$ cat src/rtl/copy_axi4_rd_burst.sv
// Read-side AXI4 INCR burst master feeding the copy engine's cache write port.
// Optional 4KB burst splitting is enabled by defining COPY_AXI4_RD_4K_SPLIT_EN.
module copy_axi4_rd_burst #(
  parameter int ADDR_W    = 32,
  parameter int DATA_W    = 64,
  parameter int MAX_BEATS = 256
) (
  input  logic              clk,
  input  logic              rstn,
  input  logic              req_valid,
  output logic              req_ready,
  input  logic [ADDR_W-1:0] req_addr,
  input  logic [8:0]        req_beats,
  output logic              arvalid,
  input  logic              arready,
  output logic [ADDR_W-1:0] araddr,
  output logic [7:0]        arlen,
  output logic [2:0]        arsize,
  output logic [1:0]        arburst,
  input  logic              rvalid,
  output logic              rready,
  input  logic [DATA_W-1:0] rdata,
  input  logic [1:0]        rresp,
  input  logic              rlast,
  output logic              wr_valid,
  input  logic              wr_ready,
  output logic [ADDR_W-1:0] wr_addr,
  output logic [DATA_W-1:0] wr_data,
  output logic              done,
  output logic              err,
  output logic              busy
);

  localparam int                BYTES      = DATA_W / 8;
  localparam int                SIZE_LOG2  = $clog2(BYTES);
  localparam logic [ADDR_W-1:0] BEAT_INC   = ADDR_W'(BYTES);
  localparam logic [ADDR_W-1:0] ALIGN_MASK = ADDR_W'(BYTES - 1);
  localparam logic [1:0]        RESP_OKAY  = 2'b00;
  localparam logic [1:0]        BURST_INCR = 2'b01;

  typedef enum logic [1:0] {
    S_IDLE,
    S_AR,
    S_DATA,
    S_DONE
  } state_t;

  state_t state, state_nxt;

  logic [ADDR_W-1:0] araddr_q;
  logic [ADDR_W-1:0] wr_addr_q;
  logic [ADDR_W-1:0] wr_addr_inc;
  logic [7:0]        arlen_q;
  logic [8:0]        cnt_q;
  logic              err_q;
  logic              drain_q;
  logic              req_bad;
  logic              xfer;
  logic              resp_bad;
  logic              cnt_last;
  logic              burst_end;
  logic              more_bursts;

`ifdef COPY_AXI4_RD_4K_SPLIT_EN
  logic [8:0] rem_q;
  logic [8:0] first_chunk;
  logic [8:0] next_chunk;

  // Beats that fit between a byte offset and the next 4KB boundary, capped at one AXI burst.
  function automatic logic [8:0] beats_to_4k(input logic [11:0] offs);
    logic [12:0] room;
    room = (13'h1000 - {1'b0, offs}) >> SIZE_LOG2;
    if (room > 13'(MAX_BEATS)) room = 13'(MAX_BEATS);
    return room[8:0];
  endfunction

  function automatic logic [8:0] chunk_beats(input logic [11:0] offs, input logic [8:0] left);
    logic [8:0] room;
    room = beats_to_4k(offs);
    return (left < room) ? left : room;
  endfunction

  assign first_chunk = chunk_beats(req_addr[11:0], req_beats);
  assign next_chunk  = chunk_beats(wr_addr_inc[11:0], rem_q);
  assign more_bursts = (rem_q != 9'd0);
`else
  function automatic logic crosses_4k(input logic [11:0] offs, input logic [8:0] beats);
    logic [17:0] end_off;
    end_off = {6'd0, offs} + ({9'd0, beats} << SIZE_LOG2);
    return end_off > 18'h1000;
  endfunction

  assign more_bursts = 1'b0;
`endif

  always_comb begin
    req_bad = (req_beats == 9'd0) || (req_beats > 9'(MAX_BEATS)) ||
              (|(req_addr & ALIGN_MASK));
`ifndef COPY_AXI4_RD_4K_SPLIT_EN
    if (crosses_4k(req_addr[11:0], req_beats)) req_bad = 1'b1;
`endif
  end

  assign wr_addr_inc = wr_addr_q + BEAT_INC;
  assign resp_bad    = (rresp != RESP_OKAY);
  assign cnt_last    = (cnt_q == 9'd1);
  assign xfer        = (state == S_DATA) && rvalid && rready;
  assign burst_end   = xfer && (cnt_last || rlast);

  assign araddr  = araddr_q;
  assign arlen   = arlen_q;
  assign arsize  = 3'(SIZE_LOG2);
  assign arburst = BURST_INCR;
  assign wr_addr = wr_addr_q;
  assign wr_data = rdata;
  assign err     = err_q;

  always_ff @(posedge clk or negedge rstn) begin
    if (!rstn) state <= S_IDLE;
    else       state <= state_nxt;
  end

  always_comb begin
    state_nxt = state;
    req_ready = 1'b0;
    arvalid   = 1'b0;
    rready    = 1'b0;
    wr_valid  = 1'b0;
    done      = 1'b0;
    busy      = 1'b1;
    case (state)
      S_IDLE: begin
        req_ready = 1'b1;
        busy      = 1'b0;
        if (req_valid) state_nxt = req_bad ? S_DONE : S_AR;
      end
      S_AR: begin
        arvalid = 1'b1;
        if (arready) state_nxt = S_DATA;
      end
      S_DATA: begin
        // Once a bad response is seen, keep accepting beats but stop writing the cache.
        rready   = drain_q || wr_ready;
        wr_valid = rvalid && !drain_q && !resp_bad;
        if (burst_end) state_nxt = (cnt_last && more_bursts) ? S_AR : S_DONE;
      end
      S_DONE: begin
        done      = 1'b1;
        state_nxt = S_IDLE;
      end
      default: state_nxt = S_IDLE;
    endcase
  end

  always_ff @(posedge clk or negedge rstn) begin
    if (!rstn) begin
      araddr_q  <= '0;
      arlen_q   <= '0;
      wr_addr_q <= '0;
      cnt_q     <= '0;
      err_q     <= 1'b0;
      drain_q   <= 1'b0;
`ifdef COPY_AXI4_RD_4K_SPLIT_EN
      rem_q     <= '0;
`endif
    end else begin
      case (state)
        S_IDLE: begin
          if (req_valid) begin
            araddr_q  <= req_addr;
            wr_addr_q <= req_addr;
            err_q     <= req_bad;
            drain_q   <= 1'b0;
`ifdef COPY_AXI4_RD_4K_SPLIT_EN
            arlen_q   <= 8'(first_chunk - 9'd1);
            rem_q     <= req_beats - first_chunk;
`else
            arlen_q   <= 8'(req_beats - 9'd1);
`endif
          end
        end
        S_AR: begin
          if (arready) cnt_q <= {1'b0, arlen_q} + 9'd1;
        end
        S_DATA: begin
          if (xfer) begin
            wr_addr_q <= wr_addr_inc;
            cnt_q     <= cnt_q - 9'd1;
            if (resp_bad) begin
              err_q   <= 1'b1;
              drain_q <= 1'b1;
            end
            // RLAST must coincide exactly with the counted final beat.
            if (rlast != cnt_last) err_q <= 1'b1;
`ifdef COPY_AXI4_RD_4K_SPLIT_EN
            if (cnt_last && more_bursts) begin
              araddr_q <= wr_addr_inc;
              arlen_q  <= 8'(next_chunk - 9'd1);
              rem_q    <= rem_q - next_chunk;
            end
`endif
          end
        end
        default: ;
      endcase
    end
  end

endmodule

$ cat config.mk
export PLATFORM = ihp-sg13g2
export DESIGN_NAME = copy_axi4_rd_burst
export DESIGN_NICKNAME = d
export VERILOG_FILES = /design/src/rtl/copy_axi4_rd_burst.sv
export SDC_FILE = /design/constraint.sdc
export NUM_CORES = 1
export LEC_CHECK = 0
export BUFFER_PORTS_ARGS = -buffer_cell sg13g2_buf_2
export CORE_MARGIN = 18
export CORE_UTILIZATION = 35
export DETAILED_ROUTE_END_ITERATION = 16
export SYNTH_ARGS = -nofsm -noshare
export SYNTH_HDL_FRONTEND = slang
export SYNTH_SLANG_ARGS = --single-unit
$ cat constraint.sdc
create_clock -name clk -period 2.4 [get_ports clk]
set_clock_uncertainty 0.05 [all_clocks]
set_input_delay 0.6 -clock clk [delete_from_list [all_inputs] [get_ports clk]]
set_output_delay 0.6 -clock clk [all_outputs]
set_load 0.05 [all_outputs]
==> results of run 1 <==
[logic make-up (layout without fill, tap and decap cells)]
logic type	after synthesis	in the layout	synth area share
mux	25	25	0.04798
xor+xnor	17	17	0.02610
buf+inv	156	245	0.1215
simple gates	202	202	0.1919
flops	85	85	0.4404
other cells	2	5	0.001535
compound gates	156	156	0.1706
[final cells by class]
| type | count | share of cell area |
|---|---|---|
| repair buffers | 176 | 0.1392 |
| clock buffers | 17 | 0.06891 |
| multi-input cells | 400 | 0.3796 |
| flip-flops and latches | 85 | 0.3829 |
| tie cells | 5 | 0.003337 |
| clock inverters | 11 | 0.005506 |
| inverters | 41 | 0.02052 |
[registers in the layout, indices dropped and copies added, names as in the netlist]
name / count
araddr: 32
arlen: 8
cnt_q: 9
drain_q: 1
err: 1
state: 2
wr_addr: 32
[cells in the mapped netlist (all sizes together)]
| cell | n |
|---|---|
| nand2 | 42 |
| and3 | 10 |
| and2 | 21 |
| dfrbpq | 85 |
| a221oi | 20 |
| nor4 | 9 |
| nand3 | 25 |
| nand4 | 7 |
| a22oi | 9 |
| inv | 41 |
| a21oi | 43 |
| nor3 | 22 |
| or4 | 3 |
| xnor2 | 11 |
| tielo | 1 |
| buf | 115 |
| xor2 | 6 |
| mux2 | 25 |
| a21o | 20 |
| tiehi | 1 |
| nor2 | 36 |
| and4 | 1 |
| nand3b | 2 |
| nand2b | 10 |
| o21ai | 64 |
| or2 | 6 |
| or3 | 3 |
| nor2b | 5 |
[critical path, stage by stage, from the launching register on]
cell and delay, ns:
dfrbpq_1 0.24, nand2b_1 0.21, or3_1 0.21, nor3_1 0.10
buf_2 0.17
[per-stage QoR]
step	cells	worst slack, ns	total power, mW
2_1_floorplan	646	0.4944	5.159
3_3_place_gp	707	0.3361	5.809
3_5_place_dp	707	0.3053	5.839
4_1_cts	735	0.4666	7.338
5_1_grt	735	0.3952	7.644
6_report	735	0.5190	7.269
[per-layer routing]
layer,wire (µm),vias to the layer above,share of wire
Metal4,539,4,0.025
Metal1,-,2372,-
Metal3,10010,91,0.46
Metal2,11410,2040,0.52
Metal5,7,-,0.00032
[power groups by stage]
stage / Sequential [mW] / Clock [mW] / Combinational, mW
floorplan: 3.93 / 0 / 1.23
global placement: 3.14 / 0 / 2.67
detailed placement: 3.16 / 0 / 2.68
CTS: 3.14 / 1.50 / 2.69
global route: 3.21 / 1.55 / 2.88
finish: 3.14 / 1.48 / 2.65
[worst paths after layout]
path                       cells past startpoint          end  slack [ns]        from
max in group asynchronous                      3     cnt_q[4]        1.24        rstn
min in group asynchronous                      1  wr_addr[20]        0.51        rstn
min                                            2    araddr[5]        0.24   araddr[5]
min reg2reg                                    2    araddr[5]        0.24   araddr[5]
max reg2reg                                    8  wr_addr[31]        0.58  wr_addr[3]
max                                            4     wr_valid        0.52    state[0]
==> run summary, run 1 <==
* H-tree level count: 4
* DRT Wirelength: 21970 µm
* Critical Path Fanout Max: 7
* number of routed nets with antenna violations: 0
* number of tap instances: 0
* netlist area before placement: 9455 µm²
* worst setup path category: flop to output pin
* Metal3 capacity usage during global routing: 0.1205
* DRC Markers: 0
* most used cells in the layout excluding fill and tap cells: buf_2, dfrbpq_1, o21ai_1
* area share of the largest cell type after synthesis: 0.4404
* busiest layer in global routing: Metal2
* type of origin of the critical path: flop
* Initial DRT Pass Iterations: 4
* area growth from synthesis to layout: 15.01%
* initial core utilization: 0.3554
* post-route cell area: 10870 µm²
* Metal4 Track Usage GR: 0.002767
* CTS tree: built
* placement-stage cell area: 10060 µm²
* clock share of power: 0.203
* number of standard cells after synthesis: 643
* Metal2 global-route usage: 0.1746
* wire length of the first global-routing pass: 32920 µm
* number of antenna repair diodes: 0
* clock latency at the later pin of the worst-skew pair: 0.30 ns
* hold buffer count at cts: 0
* worst slew slack as a fraction of its limit: 0.8680
* filler instances: 1665
* Tightest Hold Check Type: flop to flop
* Die Area: 40140 µm²
* root buffer selected by CTS: buf_8
* Final setup violation count: 0
* P_leak: 1043 nW
* GR Util All Layers: 0.07306
* pin count of the biggest net entering global routing: 17
* YS warnings: 1
* violated checks: max-fanout violations
* post-route fraction of the period consumed by the critical path: 0.7838
* height of the die: 200.4 µm
* minimum hold slack: 0.2357 ns
* final number of max-transition violations: 0
* footprint of the multi-input gates: 4128 µm²
* number of antenna violations at the first check in global routing: 0
* Layout Utilization: 0.4087
* Avg Inst Size Synth: 14.70 µm²
* post-synthesis register bit count: 85
* number of clock buffers inserted by TritonCTS: 17
* clock-pin slew on the worst setup and hold paths: 0.03 ns
* top cells by area in the synthesized netlist: dfrbpq_1, buf_1, o21ai_1
* iteration-0 DRC count of the detailed router: 276
* f_max: 0.5316 GHz
* gp weighted congestion: 0.5324
* total grt overflow: 0
* number of sinks on the clock net: 85
* final HPWL from detailed placement: 17830 µm
* share of total power consumed by net switching: 0.3592
* pins over their fanout limit: 1
* type of element capturing the critical path: output pin
* Req. time, crit path: 1.75 ns
* fraction of the yosys area taken by sequential cells: 0.4404
* core area: 26600 µm²
* clock period minus final worst setup slack: 1.881 ns
* via count of the first global-routing pass: 4643
* most common cell after layout, fill and taps aside: buf_2
* Worst Tran Pin Value: 0.3310 ns
* net count reported at finish: 840
* power per standard cell area: 668.5 nW/µm²
* Register Area: 4164 µm²
* portion of total power attributed to combinational logic: 0.365
* max-cap check violation count: 0
* share of final-layout standard cells stronger than drive strength 1: 0.2054
* status: finished, violations left
* cell row count: 43
* IO buf count: 128
* Top Ports: 262
* Internal Dissipation: 4.657 mW
* Max IR drop VDD: 8475 µV
* sequential group share of total power: 0.432
* final setup TNS: 0 ns
* critical path arrival: 1.23 ns
* Vias/cell: 6.132
* RSZ-0062 raised after global routing: false
* Post CTS Setup Buffer Count: 0
* Fin. Hold Viols: 0
* PostCTS Resize Cnt: 0
* average routed wire per standard cell: 29.89 µm
* number of distinct standard cells referenced by the synthesized netlist: 34
* clock buffer depth: 2
* Sw Pwr: 2.611 mW
* biggest area consumer among synthesized cells: dfrbpq_1
* Vias: 4507
* Die Span X: 200.4 µm
Note: power is estimated with default switching activity, not from simulation.
==> inputs of run 2 (changes only) <==
Clock period 2.4 ns to 2 ns, I/O delays scaled along.
==> run 2 against run 1 <==
Worst setup slack got worse by 0.31 ns. Critical endpoint is now wr_addr[31]. First-iteration DRC count is 22% lower. Design area is 0.78% higher. Cell count up 1.2%. Highest routed layer unchanged. Clock-buffer cell count is the same. Non-clock buffer count is 9 higher. Power increased by 21%. Register-to-register slack got worse by 0.37 ns. Routed wire length is 1.2% higher. The run still ends with max-fanout violations unresolved. Via count grew 2.4%. Flip-flop and latch count did not move. Core utilization is 0.32 points higher.
==> run summary, run 2 (same netlist as run 1, synthesis figures left out) <==
* RSZ-0062 raised after global routing: false
* Tightest Hold Check Type: flop to flop
* number of clock buffers inserted by TritonCTS: 17
* DRT Wirelength: 22240 µm
* cell row count: 43
* total placed cells including tap cells: 716
* cell breakdown of the critical path: and3_1 > nand3_1 > nor4_2 > and4_2 > and2_2 > nand2_2 > or4_1 > nand3_1
* IO buf count: 128
* Post-Layout Cell Count: 744
* GR Util All Layers: 0.07401
* DRC Markers: 0
* core area: 26600 µm²
* post-route cell area: 10960 µm²
* final setup TNS: 0 ns
* critical path arrival: 1.92 ns
* most common cell after layout, fill and taps aside: buf_2
* minimum hold slack: 0.2367 ns
* max-cap check violation count: 0
* f_max: 0.5580 GHz
* end of the worst register-to-register path: wr_addr[31]
* Fin. Hold Viols: 0
* area growth from synthesis to layout: 15.91%
* type of origin of the critical path: flop
* routed length on Metal2: 11250 µm
* placement-stage cell area: 10150 µm²
* final number of max-transition violations: 0
* Die Span X: 200.4 µm
* number of tap instances: 0
* PostCTS Resize Cnt: 0
* Slowest cell on crit path: nor4_2
* sum of buffers and inverters on the critical path: 0
* kind of cell adding the most delay to the critical path: simple AND/OR/NAND/NOR gates
* status: finished, violations left
* depth of the worst hold-timing path: 2
* net count reported at finish: 849
* violated checks: max-fanout violations
* Die Area: 40140 µm²
* root buffer selected by CTS: buf_8
* clock latency at the later pin of the worst-skew pair: 0.30 ns
* Max IR drop VDD: 5082 µV
* type of element capturing the critical path: flop
* via count of the first global-routing pass: 4755
* average routed wire per standard cell: 29.89 µm
* share of final-layout standard cells stronger than drive strength 1: 0.2137
* Initial DRT Pass Iterations: 4
* P_leak: 1036 nW
* hold buffer count at cts: 0
* worst min-delay path endpoint: araddr[5]
* Critical Path Fanout Max: 6
* CTS tree: built
* worst-case setup margin in the final layout: 0.2079 ns
* initial core utilization: 0.3554
* number of routed nets with antenna violations: 0
* Metal4 WL: 750 µm
* iteration-0 DRC count of the detailed router: 215
* power per standard cell area: 800.3 nW/µm²
* clock-pin slew on the worst setup and hold paths: 0.03 ns
* wire length of the first global-routing pass: 33270 µm
* pin count of the biggest net entering global routing: 17
* worst setup path category: flop to flop
* Req. time, crit path: 2.13 ns
* clock buffer depth: 2
* Top Ports: 262
* Post CTS Setup Buffer Count: 0
* start point of the worst min-delay path: araddr[5]
* number of antenna violations at the first check in global routing: 0
* Vias/cell: 6.202
* total grt overflow: 0
* amount of wire on Metal3 after detailed routing: 10240 µm
* reg2reg start: wr_addr[3]
* number of antenna repair diodes: 0
* final HPWL from detailed placement: 18060 µm
* post-route fraction of the period consumed by the critical path: 0.8960
* crit-path most repeated cell: nand3_1
* biggest cell delay along the critical path: 0.28 ns
* clock period minus final worst setup slack: 1.792 ns
* Placement Setup Slack: 0.1155 ns
* H-tree level count: 4
* Final setup violation count: 0
* R2R setup slack: 0.21 ns
* gp weighted congestion: 0.5381
* reg2reg path depth: 8
* worst slew slack as a fraction of its limit: 0.8692
* Worst Tran Pin Value: 0.3279 ns
* pins over their fanout limit: 1
* number of sinks on the clock net: 85
* height of the die: 200.4 µm
* Vias: 4614
* most used cells in the layout excluding fill and tap cells: buf_2, dfrbpq_1, o21ai_1
[run 2: changes by cell type in the layout (fill, tap and decap cells not counted), sizes merged]
cell | before | now
buf | 193 | 202
[run 2: power breakdown]
group          internal [mW]  total, mW  switching, mW
sequential              3.36       3.76          0.392
combinational           1.04       3.23           2.18
clock                   1.21       1.79          0.575
[run 2: worst max-delay path by stage]
stage          cells after the start  slack (ns)          end         start
2_1_floorplan                     10        0.20          err   req_addr[4]
3_5_place_dp                       9        0.12          err  req_beats[1]
6_report                           8        0.21  wr_addr[31]    wr_addr[3]
5_1_grt                            8        0.08  wr_addr[31]    wr_addr[3]
3_3_place_gp                       9        0.16          err   req_addr[4]
4_1_cts                            4        0.20     wr_valid      state[1]
[run 2: per-stage QoR]
| step | power, mW | utilization |
|---|---|---|
| after detailed placement | 7.040 | 0.3815 |
| after global placement | 7.014 | 0.3815 |
| final | 8.771 | 0.4119 |
| after global routing | 9.228 | 0.4119 |
| after CTS | 8.866 | 0.4119 |
| after floorplan | 6.191 | - |
[run 2: final cells by class]
cell class / count / area, µm²
inverter: 41 / 223.2
multi-input combinational: 400 / 4128
tie: 5 / 36.29
fill: 1688 / 15650
clock inverter: 11 / 59.88
timing repair buffer: 185 / 1598
clock buffer: 17 / 749.3
sequential: 85 / 4164
[run 2: layer usage]
layer / GRT usage / up-vias / share of wire
Metal1: - / 2396 / -
Metal2: 0.1768 / 2121 / 0.51
Metal3: 0.1217 / 95 / 0.46
Metal4: 0.003431 / 2 / 0.034
Metal5: 0 / - / 0.000045
[run 2: worst min-delay path: cells and delay by family (launching register included)]
family          cells  cell delay, ns
simple gates        1            0.03
compound gates      1            0.04
flops               1            0.18
